Note: the PDK is modified. The flow below ran on IHP SG13G2 with a modified .lib file, in which the cells' delays, pin capacitances and power were randomly rescaled. The results are therefore not those of the original IHP SG13G2. The other PDK files (.lef, .gds, wire RC) are unchanged.

### src/rtl/fifo_ctrl.sv
// -----------------------------------------------------------------------------
// fifo_ctrl
//
// Pointer, flag and handshake controller for a synchronous FIFO wrapped around
// a dual-port RAM with a registered read port (one-cycle read latency, no
// write-before-read guarantee). The data path runs straight to the RAM; this
// block only decides which requests are accepted, drives the RAM control pins
// and reports occupancy and status.
//
// Parameters:
//   mem_depth  number of RAM words (power of two, >= 4)
//   af_margin  almost_full  when usedw >= mem_depth - af_margin
//   ae_margin  almost_empty when usedw <= ae_margin
//
// Ports:
//   clock         system clock, rising edge
//   reset_n       asynchronous active-low reset
//   clear         synchronous flush, priority over push/pop
//   push / pop    producer write request / consumer read request
//   wren          RAM write enable
//   wraddress     RAM write address
//   rden          RAM read enable
//   rdaddress     RAM read address
//   rd_valid      RAM data_out holds the word popped on the previous cycle
//   full / empty  occupancy at the extremes (decoded from the state register)
//   almost_full   occupancy at or above the high watermark
//   almost_empty  occupancy at or below the low watermark
//   usedw         current occupancy, 0..mem_depth
//   overflow      sticky: a push was rejected
//   underflow     sticky: a pop was rejected
// -----------------------------------------------------------------------------
module fifo_ctrl #(
    parameter int unsigned mem_depth = 32,
    parameter int unsigned af_margin = 2,
    parameter int unsigned ae_margin = 2,
    localparam int unsigned addr_w   = $clog2(mem_depth),
    localparam int unsigned cnt_w    = addr_w + 1
) (
    input  logic              clock,
    input  logic              reset_n,
    input  logic              clear,
    input  logic              push,
    input  logic              pop,
    output logic              wren,
    output logic [addr_w-1:0] wraddress,
    output logic              rden,
    output logic [addr_w-1:0] rdaddress,
    output logic              rd_valid,
    output logic              full,
    output logic              empty,
    output logic              almost_full,
    output logic              almost_empty,
    output logic [cnt_w-1:0]  usedw,
    output logic              overflow,
    output logic              underflow
);

    // State encoding kept as plain constants for compatibility with older
    // tools and netlist viewers.
    localparam logic [1:0] S_EMPTY = 2'd0;
    localparam logic [1:0] S_MID   = 2'd1;
    localparam logic [1:0] S_FULL  = 2'd2;

    // Occupancy thresholds, pre-sized to the counter width so every compare
    // below is width-exact.
    localparam logic [cnt_w-1:0] cnt_one      = cnt_w'(1);
    localparam logic [cnt_w-1:0] cnt_depth_m1 = cnt_w'(mem_depth - 1);
    localparam logic [cnt_w-1:0] af_level     = cnt_w'(mem_depth - af_margin);
    localparam logic [cnt_w-1:0] ae_level     = cnt_w'(ae_margin);

    logic [addr_w-1:0] wr_ptr;
    logic [addr_w-1:0] rd_ptr;
    logic [cnt_w-1:0]  used_q;
    logic [1:0]        state;
    logic [1:0]        state_next;

    logic push_ok;
    logic pop_ok;

    // -------------------------------------------------------------------------
    // Acceptance
    // -------------------------------------------------------------------------
    assign full  = (state == S_FULL);
    assign empty = (state == S_EMPTY);

    // When full, a push is still accepted if a pop frees a slot in the same
    // cycle: read and write then hit the same address and the RAM returns the
    // old word, which is exactly the word being popped. When empty, a pop is
    // never accepted, so push+pop degenerates into a plain push.
    assign push_ok = push & (~full | pop);
    assign pop_ok  = pop & ~empty;

    // -------------------------------------------------------------------------
    // RAM drive
    // -------------------------------------------------------------------------
    // The enables are also gated by reset_n so that a producer still holding
    // push while reset is asserted cannot write into the RAM.
    assign wren      = push_ok & ~clear & reset_n;
    assign rden      = pop_ok & ~clear & reset_n;
    assign wraddress = wr_ptr;
    assign rdaddress = rd_ptr;

    // -------------------------------------------------------------------------
    // Status
    // -------------------------------------------------------------------------
    assign usedw        = used_q;
    assign almost_full  = (used_q >= af_level);
    assign almost_empty = (used_q <= ae_level);

    // -------------------------------------------------------------------------
    // Next-state logic
    // -------------------------------------------------------------------------
    always_comb begin
        // NOTE: default assignment first, so no path through the case leaves
        // state_next unassigned and no latch is inferred.
        state_next = state;
        case (state)
            S_EMPTY: begin
                if (push_ok) begin
                    state_next = S_MID;
                end
            end
            S_MID: begin
                if (push_ok && !pop_ok && used_q == cnt_depth_m1) begin
                    state_next = S_FULL;
                end else if (pop_ok && !push_ok && used_q == cnt_one) begin
                    state_next = S_EMPTY;
                end
            end
            S_FULL: begin
                if (pop_ok && !push_ok) begin
                    state_next = S_MID;
                end
            end
            default: begin
                // Unreachable encoding: recover to a known-safe state.
                state_next = S_EMPTY;
            end
        endcase
    end

    // -------------------------------------------------------------------------
    // Registers
    // -------------------------------------------------------------------------
    always_ff @(posedge clock or negedge reset_n) begin
        // NOTE: non-blocking assignments for all state, so every register
        // samples the pre-edge values regardless of statement order.
        if (!reset_n) begin
            wr_ptr    <= '0;
            rd_ptr    <= '0;
            used_q    <= '0;
            state     <= S_EMPTY;
            rd_valid  <= 1'b0;
            overflow  <= 1'b0;
            underflow <= 1'b0;
        end else if (clear) begin
            // Flush wins over any request in the same cycle and raises no
            // error flag.
            wr_ptr    <= '0;
            rd_ptr    <= '0;
            used_q    <= '0;
            state     <= S_EMPTY;
            rd_valid  <= 1'b0;
            overflow  <= 1'b0;
            underflow <= 1'b0;
        end else begin
            // Pointers are exactly addr_w bits wide, so they wrap modulo
            // mem_depth without extra logic.
            if (push_ok) begin
                wr_ptr <= wr_ptr + addr_w'(1);
            end
            if (pop_ok) begin
                rd_ptr <= rd_ptr + addr_w'(1);
            end

            case ({push_ok, pop_ok})
                2'b10:   used_q <= used_q + cnt_w'(1);
                2'b01:   used_q <= used_q - cnt_w'(1);
                default: used_q <= used_q;
            endcase

            state <= state_next;

            // The RAM registers its output on the same edge that consumes
            // rden, so the word is present for exactly the following cycle.
            rd_valid <= pop_ok;

            if (push && !push_ok) begin
                overflow <= 1'b1;
            end
            if (pop && !pop_ok) begin
                underflow <= 1'b1;
            end
        end
    end

endmodule

### config.mk
export PLATFORM = ihp-sg13g2
export DESIGN_NAME = fifo_ctrl
export DESIGN_NICKNAME = d
export VERILOG_FILES = /design/src/rtl/fifo_ctrl.sv
export SDC_FILE = /design/constraint.sdc
export NUM_CORES = 1
export LEC_CHECK = 0
export BUFFER_PORTS_ARGS = -buffer_cell sg13g2_buf_4
export CAP_MARGIN = 0
export CORE_UTILIZATION = 35
export DETAILED_ROUTE_END_ITERATION = 7
export LIB_FILES = /design/modified/sg13g2_stdcell_typ_1p20V_25C.lib
export PLACE_DENSITY = 0.65
export SLEW_MARGIN = 0
export SYNTH_ARGS = -nofsm -noshare
export SYNTH_HDL_FRONTEND = slang
export SYNTH_SLANG_ARGS = --single-unit
### constraint.sdc
create_clock -name clock -period 2.2 [get_ports clock]
set_input_delay 0.11 -clock clock [delete_from_list [all_inputs] [get_ports clock]]
set_output_delay 0.11 -clock clock [all_outputs]
set_load 0.01 [all_outputs]
### ihp-sg13g2_excerpts/config.mk
# Excerpt of ihp-sg13g2/config.mk
# A value set with ?= is a default, which the design's own settings replace.
export DONT_USE_CELLS += \
sg13g2_lgcp_1 \
sg13g2_sighold \
sg13g2_slgcp_1 \
sg13g2_dfrbp_2
export CORE_MARGIN ?= 17.5
export PLACE_DENSITY ?= 0.65
export MIN_ROUTING_LAYER    ?= Metal2
export MAX_ROUTING_LAYER    ?= Metal5
### ihp-sg13g2_excerpts/tech.lef
# Excerpt of ihp-sg13g2/lef/sg13g2_tech.lef
LAYER Metal1
  TYPE ROUTING ;
  DIRECTION HORIZONTAL ;
  PITCH 0.42 ;
  WIDTH 0.16 ;
END Metal1
LAYER Metal2
  TYPE ROUTING ;
  DIRECTION VERTICAL ;
  PITCH 0.48 ;
  WIDTH 0.20 ;
END Metal2
LAYER Metal3
  TYPE ROUTING ;
  DIRECTION HORIZONTAL ;
  PITCH 0.42 ;
  WIDTH 0.20 ;
END Metal3
LAYER Metal4
  TYPE ROUTING ;
  DIRECTION VERTICAL ;
  PITCH 0.48 ;
  WIDTH 0.20 ;
END Metal4
LAYER Metal5
  TYPE ROUTING ;
  DIRECTION HORIZONTAL ;
  PITCH 0.42 ;
  WIDTH 0.20 ;
END Metal5
# Excerpt of ihp-sg13g2/lef/sg13g2_stdcell.lef
SITE CoreSite
  CLASS CORE ;
  SIZE 0.48 BY 3.78 ;
END CoreSite
### ihp-sg13g2_excerpts/setRC.tcl
# Excerpt of ihp-sg13g2/setRC.tcl
# Resistance in kohm and capacitance in pF, per um of wire. Final timing uses extracted values instead.
set_layer_rc -layer Metal2 -resistance 2.53519E-03 -capacitance 1.69121E-04
set_layer_rc -layer Metal3 -resistance 1.54329E-03 -capacitance 1.82832E-04
set_layer_rc -layer Metal4 -resistance 6.31424E-04 -capacitance 1.66454E-04
set_layer_rc -layer Metal5 -resistance 6.84051E-04 -capacitance 8.57431E-05
set_wire_rc -signal -resistance 2.07259E-03 -capacitance 1.73072E-04
set_wire_rc -clock -resistance 2.48603E-03 -capacitance 1.44812E-04
### ihp-sg13g2_excerpts/modified/cells.lib
/* modified .lib (not the original values) */
/* An excerpt, not the whole library; the values are the modified ones that the flow read. Cells:
   for some kinds of gate, the type with the most instances after synthesis (run 1). Some cells of
   the worst setup path after layout (run 1) are included. Some of that path's arcs have their delay
   table, with only the index points near the path's slews and loads. Where several tables fit an
   arc's edges, the slowest sets its delay; tables that set no delay on this path are left out. The
   other tables are samples, cut to their first index points. Other cells, attributes and tables are
   omitted. */
/* /design/modified/sg13g2_stdcell_typ_1p20V_25C.lib (modified) */
library (sg13g2_stdcell_typ_1p20V_25C) {
  delay_model : table_lookup;
  capacitive_load_unit (1,pf);
  leakage_power_unit : "1pW";
  time_unit : "1ns";
  voltage_unit : "1V";
  nom_voltage : 1.2;
  power_lut_template (POWER_7x7ds1) {
    variable_1 : input_transition_time;
    variable_2 : total_output_net_capacitance;
  }
  lu_table_template (TIMING_DELAY_7x7ds1) {
    variable_1 : input_net_transition;
    variable_2 : total_output_net_capacitance;
  }
  power_lut_template (passive_POWER_7x1ds1) {
    variable_1 : input_transition_time;
  }
  cell (sg13g2_a21oi_1) {
    area : 9.072;
    cell_leakage_power : 67.5414;
    pin (Y) {
      direction : "output";
      function : "!((A1*A2)+B1)";
      timing () {
        related_pin : "A1";
        timing_sense : negative_unate;
        timing_type : combinational;
        cell_rise (TIMING_DELAY_7x7ds1) {
          index_1 ("0.0186, 0.0966, 0.174");
          index_2 ("0.001, 0.0234, 0.039");
          values ( \
            "0.0591069, 0.225166, 0.338607", \
            "0.0915362, 0.266064, 0.38004", \
            "0.109288, 0.30045, 0.415876" \
          );
        }
      }
    }
    pin (A1) {
      direction : "input";
      capacitance : 0.00319476;
    }
    pin (A2) {
      direction : "input";
      capacitance : 0.00323246;
    }
    pin (B1) {
      direction : "input";
      capacitance : 0.00305099;
    }
  }
  cell (sg13g2_and2_1) {
    area : 9.072;
    cell_leakage_power : 89.4465;
    pin (X) {
      direction : "output";
      function : "(A*B)";
      timing () {
        related_pin : "A";
        timing_sense : positive_unate;
        timing_type : combinational;
        cell_rise (TIMING_DELAY_7x7ds1) {
          index_1 ("0.0186, 0.0966");
          index_2 ("0.001, 0.0234");
          values ( \
            "0.0749162, 0.152643", \
            "0.111291, 0.190117" \
          );
        }
      }
    }
    pin (A) {
      direction : "input";
      capacitance : 0.00259341;
    }
    pin (B) {
      direction : "input";
      capacitance : 0.00258684;
    }
  }
  cell (sg13g2_buf_1) {
    area : 7.2576;
    cell_leakage_power : 84.9441;
    pin (X) {
      direction : "output";
      function : "A";
      timing () {
        related_pin : "A";
        timing_sense : positive_unate;
        timing_type : combinational;
        cell_rise (TIMING_DELAY_7x7ds1) {
          index_1 ("0.0186, 0.0966, 0.174");
          index_2 ("0.001, 0.0234, 0.039");
          values ( \
            "0.0591441, 0.137225, 0.18908", \
            "0.0987394, 0.177581, 0.229521", \
            "0.123508, 0.203227, 0.255068" \
          );
        }
      }
    }
    pin (A) {
      direction : "input";
      capacitance : 0.00226339;
    }
  }
  cell (sg13g2_dfrbpq_1) {
    area : 48.9888;
    cell_leakage_power : 306.31;
    pin (Q) {
      direction : "output";
      function : "IQ";
      timing () {
        related_pin : "CLK";
        timing_sense : non_unate;
        timing_type : rising_edge;
        cell_rise (TIMING_DELAY_7x7ds1) {
          index_1 ("0.0186, 0.0966");
          index_2 ("0.0234, 0.039");
          values ( \
            "0.423172, 0.505906", \
            "0.496031, 0.578986" \
          );
        }
      }
    }
    pin (CLK) {
      direction : "input";
      capacitance : 0.00282507;
      internal_power () {
        rise_power (passive_POWER_7x1ds1) {
          index_1 ("0.0186, 0.0966");
          values ( \
            "0.00883744, 0.0085284" \
          );
        }
      }
    }
    pin (D) {
      direction : "input";
      capacitance : 0.00144801;
    }
    pin (RESET_B) {
      direction : "input";
      capacitance : 0.00518839;
    }
    ff (IQ,IQN) {
      clear : "RESET_B'";
      clocked_on : "CLK";
      next_state : "D";
    }
  }
  cell (sg13g2_inv_1) {
    area : 5.4432;
    cell_leakage_power : 26.4613;
    pin (Y) {
      direction : "output";
      function : "!(A)";
      timing () {
        related_pin : "A";
        timing_sense : negative_unate;
        timing_type : combinational;
        cell_rise (TIMING_DELAY_7x7ds1) {
          index_1 ("0.0186, 0.0966");
          index_2 ("0.001, 0.0234, 0.039");
          values ( \
            "0.0211816, 0.0874438, 0.131981", \
            "0.0410284, 0.1312, 0.177512" \
          );
        }
      }
    }
    pin (A) {
      direction : "input";
      capacitance : 0.00364166;
    }
  }
  cell (sg13g2_mux2_1) {
    area : 18.144;
    cell_leakage_power : 152.73;
    pin (X) {
      direction : "output";
      function : "(!S*A0)+(S*A1)";
      timing () {
        related_pin : "S";
        timing_sense : negative_unate;
        timing_type : combinational;
        when : "(A0 * !A1)";
        cell_fall (TIMING_DELAY_7x7ds1) {
          index_1 ("0.0966, 0.174, 0.3294");
          index_2 ("0.001, 0.0234");
          values ( \
            "0.337104, 0.466474", \
            "0.378801, 0.50794", \
            "0.438613, 0.567935" \
          );
        }
      }
    }
    pin (A0) {
      direction : "input";
      capacitance : 0.00305861;
    }
    pin (A1) {
      direction : "input";
      capacitance : 0.00317307;
    }
    pin (S) {
      direction : "input";
      capacitance : 0.00555534;
    }
  }
  cell (sg13g2_nand2_1) {
    area : 7.2576;
    cell_leakage_power : 38.9979;
    pin (Y) {
      direction : "output";
      function : "!(A*B)";
      timing () {
        related_pin : "A";
        timing_sense : negative_unate;
        timing_type : combinational;
        cell_rise (TIMING_DELAY_7x7ds1) {
          index_1 ("0.0186, 0.0966");
          index_2 ("0.001, 0.0234, 0.039");
          values ( \
            "0.0431642, 0.165035, 0.247182", \
            "0.0830406, 0.246075, 0.331153" \
          );
        }
      }
    }
    pin (A) {
      direction : "input";
      capacitance : 0.00383829;
    }
    pin (B) {
      direction : "input";
      capacitance : 0.0039609;
    }
  }
  cell (sg13g2_nor2_1) {
    area : 7.2576;
    cell_leakage_power : 53.071;
    pin (Y) {
      direction : "output";
      function : "!(A+B)";
      internal_power () {
        related_pin : "B";
        rise_power (POWER_7x7ds1) {
          index_1 ("0.0186, 0.0966, 0.174");
          index_2 ("0.001, 0.0234, 0.039");
          values ( \
            "0.00221144, 0.00262507, 0.00262755", \
            "0.00212886, 0.0023743, 0.00240947", \
            "0.00228141, 0.00235241, 0.00237126" \
          );
        }
      }
    }
    pin (A) {
      direction : "input";
      capacitance : 0.00304068;
    }
    pin (B) {
      direction : "input";
      capacitance : 0.00291906;
    }
  }
  cell (sg13g2_nor2b_1) {
    area : 9.072;
    pin (Y) {
      direction : "output";
      function : "!(A+!B_N)";
      timing () {
        related_pin : "B_N";
        timing_sense : positive_unate;
        timing_type : combinational;
        cell_rise (TIMING_DELAY_7x7ds1) {
          index_1 ("0.174, 0.3294");
          index_2 ("0.001, 0.0234");
          values ( \
            "0.149847, 0.305297", \
            "0.186039, 0.342428" \
          );
        }
      }
    }
    pin (A) {
      direction : "input";
      capacitance : 0.00292348;
    }
    pin (B_N) {
      direction : "input";
      capacitance : 0.00226593;
    }
  }
  cell (sg13g2_o21ai_1) {
    area : 9.072;
    cell_leakage_power : 55.7216;
    pin (Y) {
      direction : "output";
      function : "!((A1+A2)*B1)";
      timing () {
        related_pin : "B1";
        timing_sense : negative_unate;
        timing_type : combinational;
        when : "(!A1 * A2)";
        cell_rise (TIMING_DELAY_7x7ds1) {
          index_1 ("0.0186, 0.0966, 0.174");
          index_2 ("0.001, 0.0234, 0.039");
          values ( \
            "0.0304051, 0.120481, 0.181135", \
            "0.0579907, 0.170817, 0.23279", \
            "0.0725143, 0.212802, 0.279851" \
          );
        }
      }
    }
    pin (A1) {
      direction : "input";
      capacitance : 0.00384357;
    }
    pin (A2) {
      direction : "input";
      capacitance : 0.00380828;
    }
    pin (B1) {
      direction : "input";
      capacitance : 0.00365898;
    }
  }
  cell (sg13g2_or2_1) {
    area : 9.072;
    cell_leakage_power : 43.6601;
    pin (X) {
      direction : "output";
      function : "(A+B)";
    }
    pin (A) {
      direction : "input";
      capacitance : 0.00367844;
    }
    pin (B) {
      direction : "input";
      capacitance : 0.00342271;
    }
  }
  cell (sg13g2_or3_1) {
    area : 12.7008;
    pin (X) {
      direction : "output";
      function : "(A+B+C)";
      timing () {
        related_pin : "C";
        timing_sense : positive_unate;
        timing_type : combinational;
        cell_fall (TIMING_DELAY_7x7ds1) {
          index_1 ("0.0966, 0.174, 0.3294");
          index_2 ("0.001, 0.0234, 0.039");
          values ( \
            "0.274132, 0.420351, 0.494275", \
            "0.318868, 0.467623, 0.542463", \
            "0.386809, 0.539822, 0.614796" \
          );
        }
      }
    }
    pin (A) {
      direction : "input";
      capacitance : 0.0038654;
    }
    pin (B) {
      direction : "input";
      capacitance : 0.00376617;
    }
    pin (C) {
      direction : "input";
      capacitance : 0.00358059;
    }
  }
  cell (sg13g2_xnor2_1) {
    area : 14.5152;
    cell_leakage_power : 109.07;
    pin (Y) {
      direction : "output";
      function : "!(A^B)";
      timing () {
        related_pin : "A";
        timing_sense : non_unate;
        timing_type : combinational;
        cell_rise (TIMING_DELAY_7x7ds1) {
          index_1 ("0.0186, 0.0966");
          index_2 ("0.001, 0.0234, 0.039");
          values ( \
            "0.0669072, 0.22929, 0.339907", \
            "0.100783, 0.268857, 0.379921" \
          );
        }
      }
      internal_power () {
        related_pin : "B";
        rise_power (POWER_7x7ds1) {
          index_1 ("0.0186, 0.0966, 0.174");
          index_2 ("0.001, 0.0234");
          values ( \
            "0.00723874, 0.00720866", \
            "0.0069319, 0.00707536", \
            "0.00693698, 0.00708804" \
          );
        }
      }
    }
    pin (A) {
      direction : "input";
      capacitance : 0.0069148;
    }
    pin (B) {
      direction : "input";
      capacitance : 0.00625862;
    }
  }
}
# results with the modified .lib
; Yosys cells after proc, flatten, opt, wreduce, memory -nomap -nowiden
; Index checks and enable logic that the tools add are counted.
[totals]
reg_bits = 21
inputBits = 5
output_inout_bits = 25
wordCells = 64
[classes]
n_addsub = 4
order_cmp = 2
n_eq_ne = 9
n_mux = 17
n_bitwise = 10
reduce_logical = 15
[op_table]
columns = cell, count
row1 = $mux W5, 4
row2 = $pmux W6 S2, 1
row3 = $add A5 B1 Y5 const B, 2
row4 = $mux W2, 5
row5 = $reduce_bool A2 Y1, 4
row6 = $add A6 B1 Y6 const B, 1
row7 = $and A1 B1 Y1, 6
row8 = $eq A6 B1 Y1 const B, 1
row9 = $eq A6 B5 Y1 const B, 1
row10 = $ge A6 B5 Y1 const B, 1
row11 = $le A6 B2 Y1 const B, 1
row12 = $logic_and A1 B1 Y1, 6
row13 = $mux W6, 1
row14 = $ne A3 B2 Y1 const B, 2
row15 = $pmux W2 S3, 1
row16 = $sub A6 B1 Y6 const B, 1
row17 = $mux W1, 5
row18 = $eq A2 B1 Y1 const B, 2
row19 = $eq A2 B2 Y1 const B, 2
row20 = $ne A4 B4 Y1 const B, 1
row21 = $not A1 Y1, 3
row22 = $reduce_and A3 Y1, 1
row23 = $reduce_bool A3 Y1, 1
row24 = $logic_not A1 Y1, 2
row25 = 2 further kinds, 2

; Logic depth before layout (Yosys ltp)
; Gate-level depths: netlist (run 1).
[depth]
word_depth = 11
depth_mapped = 6
ltp_nobuf = 5

; Least setup slack after synthesis (run 1)
; Ideal clock, no wire load.
[synth_path]
path_kind = register -> register
from = register state[0]
to = register used_q[2] (netlist: usedw[2])
setup_time_ps = 254
arrival_ps = 1785
required_time_ps = 1946
slack_ps = 161
stages_incl_launch_ff = 6
n_path_buf = 0
period_less_slack_ps = 2039
cell_sequence = dfrbpq_1 o21ai_1 nor2_2 or3_1 o21ai_1 mux2_1
[synth_via]
elab_chain_cells = 7
elab_cells_between_ends = 12
[synth_rtl]
columns = element, line_no
row1 = from (decl), 74  ; logic [1:0] state;
row2 = from (signal assigned), 182  ; state <= state_next;
row3 = $eq A2 B2 Y1, 83  ; assign full = (state == S_FULL);
row4 = $not A1 Y1, 90  ; assign push_ok = push & (~full | pop);
row5 = $or A1 B1 Y1, 90
row6 = $and A1 B1 Y1, 90
row7 = $eq A2 B1 Y1 or $eq A2 B2 Y1 (tied branches), 176  ; case ({push_ok, pop_ok})
row8 = $pmux W6 S2, 176
row9 = $mux W6, 156  ; end else if (clear) begin
row10 = to (signal assigned), 177  ; 2'b10: used_q <= used_q + cnt_w'(1);
row11 = to (signal assigned), 178  ; 2'b01: used_q <= used_q - cnt_w'(1);
row12 = to (signal assigned), 179  ; default: used_q <= used_q;
row13 = to (decl), 73  ; logic [cnt_w-1:0] used_q;
; Several ways; a longest one is shown, not always the timed one.
; A chain may end at the register's enable or synchronous reset.

; Final worst setup path (run 1)
[layout_path]
from = register state[1]
to = register used_q[2] (netlist: usedw[2])
; Same word-level chain as after synthesis.

; Cells and area after synthesis (run 1), for the excerpt's cell types
[synth_cell_usage]
columns = cell, count, total_area_um2
row1 = nor2_1, 23, 166.9
row2 = dfrbpq_1, 21, 1028.8
row3 = a21oi_1, 7, 63.5
row4 = nor2b_1, 7, 63.5
row5 = inv_1, 7, 38.1
row6 = xnor2_1, 6, 87.1
row7 = and2_1, 5, 45.4
row8 = nand2_1, 5, 36.3
row9 = o21ai_1, 4, 36.3
row10 = or2_1, 4, 36.3
row11 = buf_1, 3, 21.8
row12 = mux2_1, 2, 36.3
row13 = or3_1, 2, 25.4
row14 = other types (14), 35, 393.6
row15 = all cells, 131, 2079.2

; Slew, load and delay along the final worst setup path (run 1)
; With extracted wires. A load is pins plus wire; the timer also models wire resistance, so a delay can differ from the table's value at that load.
[layout_path_start]
path_kind = register -> register
launch_clk_at_ns = 0.2338
[layout_arcs]
columns = cell, pins, edges, wire_delay_in_ns, input_slew_ns, fanout, load_cap_pF, cell_delay_ns
row1 = dfrbpq_1, CLK to Q, rise to rise, 0.0000, 0.0522, 7, 0.0290, 0.4842
row2 = nor2b_1, B_N to Y, rise to rise, 0.0001, 0.2356, 5, 0.0224, 0.3130
row3 = nor3_1, B to Y, rise to fall, 0.0002, 0.2653, 2, 0.0103, 0.1510
row4 = or3_1, C to X, fall to fall, 0.0001, 0.1019, 3, 0.0187, 0.3927
row5 = o21ai_1, B1 to Y, fall to rise, 0.0002, 0.1617, 1, 0.0062, 0.1017
row6 = mux2_1, S to X, rise to fall, 0.0001, 0.1219, 1, 0.0019, 0.3560
[layout_capture]
arrival_ns = 2.0331
required_time_ns = 2.2080
slack_ns = 0.1749

# results with the modified .lib
==> implementation parameters, run 1 <==
Parameter                              Value

Drt
  Number of nets with antenna violations after routing ... 0
  Detailed-route vias per instance ... 5.75
  Residual DRC count ... 0
  Via count ... 1,017
  Iteration-0 DRC count of the detailed router ... 64
  Average wire length per cell after detail routing ... 24.7 um
  First-pass DRT Iterations ... 4
  Detailed Route WL ... 4.37 mm

Synth
  Largest family of logic cells by synthesized area ... simple AND/OR/NAND/NOR gates
  Leading cell types by total area after synthesis ... sg13g2_dfrbpq_1 49%, sg13g2_nor2_1 8.0%, sg13g2_xnor2_1 4.2%
  Yosys warnings ... 1
  Share of the synthesized area in the top cell type ... 0.495
  Primary flip-flop cell chosen by synthesis mapping ... sg13g2_dfrbpq_1
  Synthesized instance count ... 131
  Synthesized area per cell ... 15.9 um^2
  Number of nets in the synthesized netlist ... 136
  Cell type contributing the most total cell area after synthesis ... sg13g2_dfrbpq_1
  Unique cell type count in the Yosys netlist ... 27
  Compound-cell area share of the yosys netlist ... 0.0758
  Seq/Total Area, Yosys ... 0.495
  Most common library cells after synthesis ... 23 x sg13g2_nor2_1, 21 x sg13g2_dfrbpq_1
  Multiplexer share of the synthesized area ... 0.0175
  Xor/xnor cell area share of the yosys netlist ... 0.0768
  Synthesized flop and latch total ... 21
  Post-synthesis cell area ... 2080 um^2
  Post-synthesis share of cell area spent on and, or, nand and nor gates ... 0.302
  Library cell with the highest instance count after synthesis ... sg13g2_nor2_1

STA
  Final Setup Violations ... 0
  Fin Setup TNS ... 0 ns
  Worst slack on hold paths ... 0.0892 ns
  Achievable clock frequency ... 494 MHz
  RSZ-0062 raised after global routing ... false
  Number of max-fanout violations in the final report ... 0
  Least-Margin Pin Slew ... 0.339 ns
  Max transition margin ... 0.865
  Final Cycle Share ... 0.921
  Worst-case clock skew ... 0.00271 ns
  Final Critical Period ... 2.03 ns
  Final-report max-slew violation count ... 0
  Count of final hold-check violations ... 0

Setup path
  R2R Path End ... usedw[2]
  Worst-path maximum fanout ... 7
  Worst R2R Start ... state[1]
  Setup CP Type ... register to register
  Data arrival at the endpoint of the critical path ... 2.03 ns
  Kind of end point of the critical path ... register
  Critical path data required time ... 2.21 ns
  Minimum setup slack among reg-to-reg paths ... 0.17 ns
  Startpoint types ... register
  Depth of the worst register-to-register path ... 5

Layout
  Ant. Diodes ... 0
  Layout overhead on the synthesized area ... 28.2%
  Fill cell count ... 376
  Final core utilization ... 0.459
  Finished Cell Area ... 2670 um^2
  Fraction of final layout cells with drive strength greater than 1 ... 0.226
  Number of nets in the layout ... 181
  Final Non-Filler Cells ... 177

Clocking
  Number of levels the H-tree was split into ... 2
  Clock-pin slew on the worst setup and hold paths ... 0.05 ns
  CTS tree ... built
  TritonCTS Buffers ... 5
  Clock net sink count ... 21
  Clock insertion delay at the later pin of the skew report ... 0.24 ns
  Maximum buffer depth of the clock tree ... 2
  Cell chosen for the clock root ... sg13g2_buf_4

Place
  GP Congestion ... 0.493
  Half-perimeter wire length of the detailed placement result ... 3.29 mm
  Cell Count Post-Placement ... 167
  Placement Cell Area ... 2550 um^2
  Port Buf Inserts ... 29

Floorplanning
  Initial standard-cell utilization of the core ... 0.358
  Count of standard-cell rows ... 20
  Die Height ... 112 um
  I/O pins ... 30
  Total die area ... 12,600 um^2
  Floorplan core area ... 5810 um^2
  Horizontal die dimension ... 112 um
  Tap Cells ... 0

Min path
  Number of cells on the worst hold path ... 2
  Endpoint with the worst hold slack ... usedw[4]
  Start point of the worst hold path ... clear
  HP Class ... primary input to register

Global route
  Number of antenna violations at the first check in global routing ... 0
  Wire length of the first global-routing pass ... 7.03 mm
  Overall fraction of global-route tracks in use ... 0.0520
  Total gr overflow ... 0
  Largest net degree at the start of global routing ... 9
  Number of global-route vias before repair ... 1,097

Power and ir drop
  Maximum VDD drop ... 0.00162 V
  Leakage power ... 148 nW
  Pwr Density ... 286 nW/um^2

Status
  Status ... finished clean

Flow run
  Max-cap violation count ... 0
## worst max path at each step
stage	startpoint	depth (start not counted)	end	slack, ns
after floorplan	state[0]	5	usedw[2]	0.16
after CTS	usedw[4]	5	state[1]	0.13
final	state[1]	5	usedw[2]	0.17
after global placement	usedw[4]	5	state[1]	0.21
after global routing	usedw[0]	5	state[1]	0.01
after detailed placement	usedw[4]	5	state[1]	0.17
## routing by layer
layer,GRT usage,up-vias,wire length [um]
Metal2,0.135,459,2340
Metal5,0,-,0
Metal3,0.0798,8,1990
Metal4,0,0,40
Metal1,-,550,-
## power breakdown
| part | internal (W) | switching [W] |
|---|---|---|
| Clock | 0.0000843 | 0.0000929 |
| Sequential | 0.000436 | 0.0000200 |
| Combinational | 0.0000583 | 0.0000717 |
| Total | 0.000578 | 0.000185 |
## cells in the final DEF (no fill, tap or decap), types with 4 or more instances in the layout
cell / count
sg13g2_buf_4: 34
sg13g2_nor2_1: 23
sg13g2_dfrbpq_1: 21
sg13g2_buf_1: 12
sg13g2_inv_1: 7
sg13g2_nor4_1: 7
sg13g2_nor2b_1: 7
sg13g2_a21oi_1: 7
sg13g2_xnor2_1: 6
sg13g2_nand2_1: 5
sg13g2_and2_1: 5
sg13g2_xor2_1: 5
sg13g2_nor3_1: 5
sg13g2_or2_1: 4
sg13g2_o21ai_1: 4
sg13g2_nand2b_1: 4
sg13g2_a22oi_1: 4
sg13g2_buf_2: 4
## through the flow
stage / setup WS [ns] / power (W)
3_5_place_dp: 0.165 / 0.000592
6_report: 0.175 / 0.000763
5_1_grt: 0.0127 / 0.000802
3_3_place_gp: 0.207 / 0.000589
2_1_floorplan: 0.161 / 0.000529
4_1_cts: 0.132 / 0.000768
## area by class of cell
type | count | area, um^2 | area share
Multi-Input combinational cell | 99 | 982 | 0.368
Timing Repair Buffer | 42 | 517 | 0.194
Inverter | 7 | 38.1 | 0.0143
Sequential cell | 21 | 1030 | 0.386
Clock buffer | 8 | 99.8 | 0.0374
## worst max-delay path, stage by stage, from the launching register on
cell             delay (ns)
sg13g2_dfrbpq_1        0.48
sg13g2_nor2b_1         0.31
sg13g2_nor3_1          0.15
sg13g2_or3_1           0.39
sg13g2_o21ai_1         0.10
sg13g2_mux2_1          0.36
## timing repair
action / 4_1_cts / 5_1_grt
gates resized for setup: 0 / 0
setup endpoints to repair: 0 / 2
setup buffers: 0 / 2
hold buffers: 0 / 0
## kinds of logic (layout without fill, tap and decap cells)
kind of cell              Yosys count  count (layout)
xor gates and xnor gates           11              11
AOI/OAI and AO/OA                  16              16
DFF                                21              21
and+or+nand+nor                    70              70
buffers and inverters              11              57
muxes                               2               2
## state kept, by name (all words and copies together) (netlist names)
register	flops
rd_valid	1
usedw	6
rdaddress	5
overflow	1
wraddress	5
state	2
underflow	1
No activity file was read; power rests on OpenSTA's default activity.
==> run 2, diff against run 1 <==
BUFFER_PORTS_ARGS = unset   (was -buffer_cell sg13g2_buf_4)
DONT_BUFFER_PORTS = 1   (was unset)
PLACE_DENSITY = 0.59   (was 0.65)
# results with the modified .lib
==> run 2 against run 1 <==
  * Sequential power about the same
  * Fmax increased by 3.5%
  * Hold slack worse by 0.038 ns
  * Routed wire length is 7.4% lower
  * Clock power about the same
  * Total power down 5.0%
  * First-iteration DRC count is 16% higher
  * Largest power group unchanged
  * Global-route usage down 0.48 points
  * Combinational power shrank 29%
  * Highest routed layer unchanged
==> implementation parameters, run 2 (same netlist as run 1, synthesis figures left out) <==
Parameter                              Value

Place
  Port Buf Inserts ... 0 (-100%)
  Half-perimeter wire length of the detailed placement result ... 2.81 mm (-14%)
  Placement Cell Area ... 2110 um^2 (-17%)
  Pre-CTS setup slack ... 0.227 ns (+0.0613 ns)
  GP Congestion ... 0.490 (-0.61%)

Power and ir drop
  Maximum VDD drop ... 0.00243 V (+50%)
  Switching portion of total power ... 0.234 (-0.00758)
  Leakage power ... 165 nW (+12%)
  Overall power ... 0.000725 W (-5.0%)
  Combinational share of power ... 0.127 (-0.043)
  Sw power ... 0.000170 W (-8.0%)
  Clock power frac ... 0.243 (+0.011)
  Internal power consumption ... 0.000555 W (-4.1%)
  Fraction of power consumed by sequential logic ... 0.630 (+0.033)
  Pwr Density ... 322 nW/um^2 (+13%)

Floorplanning
  Total die area ... 12,600 um^2 (unchanged)
  Count of standard-cell rows ... 20 (unchanged)
  Die Height ... 112 um (unchanged)
  Initial standard-cell utilization of the core ... 0.358 (unchanged)
  Tap Cells ... 0 (unchanged)
  Horizontal die dimension ... 112 um (unchanged)
  Floorplan core area ... 5810 um^2 (unchanged)
  I/O pins ... 30 (unchanged)

Global route
  Wire length of the first global-routing pass ... 6.36 mm (-9.5%)
  Largest net degree at the start of global routing ... 23 (+14)
  Number of antenna violations at the first check in global routing ... 0 (unchanged)
  GR Util Metal3 ... 0.0818 (+0.00203)
  Total gr overflow ... 0 (unchanged)
  Metal2 usage ... 0.110 (-0.0250)
  Global-route layer with the greatest usage ... Metal2
  Metal4 usage ... 0 (unchanged)
  Number of global-route vias before repair ... 948 (-14%)
  Overall fraction of global-route tracks in use ... 0.0471 (-0.00482)

Clocking
  Clock-pin slew on the worst setup and hold paths ... 0.06 ns (about the same)
  TritonCTS Buffers ... 5 (unchanged)
  Count of buffers added by post-CTS timing repair for setup ... 0 (unchanged)
  Clock net sink count ... 21 (unchanged)
  Number of levels the H-tree was split into ... 2 (unchanged)
  CTS tree ... built
  Cell chosen for the clock root ... sg13g2_buf_4
  Maximum buffer depth of the clock tree ... 2 (unchanged)
  Clock insertion delay at the later pin of the skew report ... 0.23 ns (about the same)

Layout
  Fill cell count ... 363 (-3.5%)
  Flip-flop count of the largest register, all copies and words added ... 6 (unchanged)
  Layout overhead on the synthesized area ... 8.12%
  Ant. Diodes ... 0 (unchanged)
  Final core utilization ... 0.387 (-0.0719)
  Finished Cell Area ... 2250 um^2 (-16%)
  Fraction of final layout cells with drive strength greater than 1 ... 0.0748 (-0.151)
  Commonest non-fill, non-tap cell in the layout ... sg13g2_nor2_1
  Most flop-heavy register ... usedw
  Most frequent cells in the layout ... 23 x sg13g2_nor2_1, 21 x sg13g2_dfrbpq_1, 11 x sg13g2_buf_1
  Number of nets in the layout ... 151 (-17%)

STA
  Fin Setup TNS ... 0 ns (unchanged)
  Least-Margin Pin Slew ... 0.320 ns (-0.0187 ns)
  Final Cycle Share ... 0.889 (-0.0312)
  Number of max-fanout violations in the final report ... 0 (unchanged)
  Least setup slack across all paths after layout ... 0.244 ns (+0.0687 ns)
  Final-report max-slew violation count ... 0 (unchanged)
  Worst-case clock skew ... 0.00589 ns (+0.00318 ns)
  Final Critical Period ... 1.96 ns (-0.0687 ns)
  Final Setup Violations ... 0 (unchanged)
  Max transition margin ... 0.872 (+0.00744)
  Count of final hold-check violations ... 0 (unchanged)
  Achievable clock frequency ... 511 MHz (+3.5%)
  RSZ-0062 raised after global routing ... false

Drt
  Via count ... 928 (-8.8%)
  Number of nets with antenna violations after routing ... 0 (unchanged)
  Iteration-0 DRC count of the detailed router ... 74 (+16%)
  First-pass DRT Iterations ... 3 (-1)
  Routed wl Metal4 ... 30 um (-25%)
  Detailed Route WL ... 4.05 mm (-7.4%)
  Wire length on Metal2 ... 1.95 mm (-17%)
  Residual DRC count ... 0 (unchanged)
  Average wire length per cell after detail routing ... 27.6 um (+12%)
  Detailed-routed wire length on Metal3 ... 2.07 mm (+3.7%)
  Detailed-route vias per instance ... 6.31 (+9.9%)

Setup path
  Depth of the worst register-to-register path ... 5 (unchanged)
  Critical path buffers and inverters ... 0 (unchanged)
  Data arrival at the endpoint of the critical path ... 1.94 ns (-0.09 ns)
  Cell repeated most along the worst path ... sg13g2_a21oi_1
  Cell-by-cell listing of the critical path ... or2_1 -> a21oi_1 -> a22oi_1 -> or3_1 -> a21oi_1
  Setup CP Type ... register to register
  Kind of end point of the critical path ... register
  Crit-path leading delay family ... simple AND/OR/NAND/NOR gates
  Stages on worst setup path ... 5 (unchanged)
  Crit-path slowest cell ... sg13g2_dfrbpq_1
  Startpoint types ... register
  Worst-path maximum fanout ... 7 (unchanged)
  Delay of the slowest critical-path stage ... 0.47 ns (about the same)
  Critical path data required time ... 2.18 ns (-0.03 ns)

Min path
  HP Class ... primary input to async pin

Status
  Status ... finished clean

Flow run
  Max-cap violation count ... 0 (unchanged)
[run 2: changes by cell type in the layout (fill, tap and decap cells not counted), sizes merged]
cell	before	now
dlygate4sd3	0	1
buf	50	19
[run 2: power by group through the flow]
stage               clock network [W]  registers (W)   logic, W
floorplan                           0       0.000463  0.0000664
CTS                          0.000183       0.000456  0.0000909
global route                 0.000198       0.000459   0.000104
global placement                    0       0.000462  0.0000850
finish                       0.000176       0.000457  0.0000918
detailed placement                  0       0.000463  0.0000869
[run 2: cell type report]
| type | instances | area (um^2) | share of cell area |
|---|---|---|---|
| clock buffers | 8 | 99.8 | 0.0444 |
| inverters | 7 | 38.1 | 0.0169 |
| multi-input cells | 99 | 985 | 0.438 |
| flip-flops and latches | 21 | 1030 | 0.458 |
| repair buffers | 12 | 96.2 | 0.0428 |
[run 2: worst paths after layout]
kind,startpoint,end,slack (ns)
worst min-delay path,reset_n,usedw[1],0.05
min in group clock,pop,underflow,0.08
worst min register to register,overflow,overflow,0.60
worst max-delay path,state[0],usedw[4],0.24
worst max register to register,state[0],usedw[4],0.24
max in group asynchronous,reset_n,wraddress[2],2.10
[run 2: timing repair]
action / 4_1_cts / 5_1_grt
hold endpoints to repair: 16 / 0
resized for setup: 0 / 1
hold buffers: 1 / 0
setup endpoints to repair: 0 / 2
[run 2: routing by layer]
| metal | share of wire | vias to the layer above |
|---|---|---|
| Metal5 | 0 | - |
| Metal2 | 0.48 | 431 |
| Metal3 | 0.51 | 8 |
| Metal4 | 0.0074 | 0 |
| Metal1 | - | 489 |
[run 2: metrics by stage]
stage | hold slack, ns | std cells
6_report | 0.0514 | 147
5_1_grt | 0.0350 | 147
4_1_cts | 0.0540 | 145
3_5_place_dp | 0.224 | 136
3_3_place_gp | 0.216 | 136
2_1_floorplan | 0.290 | 131
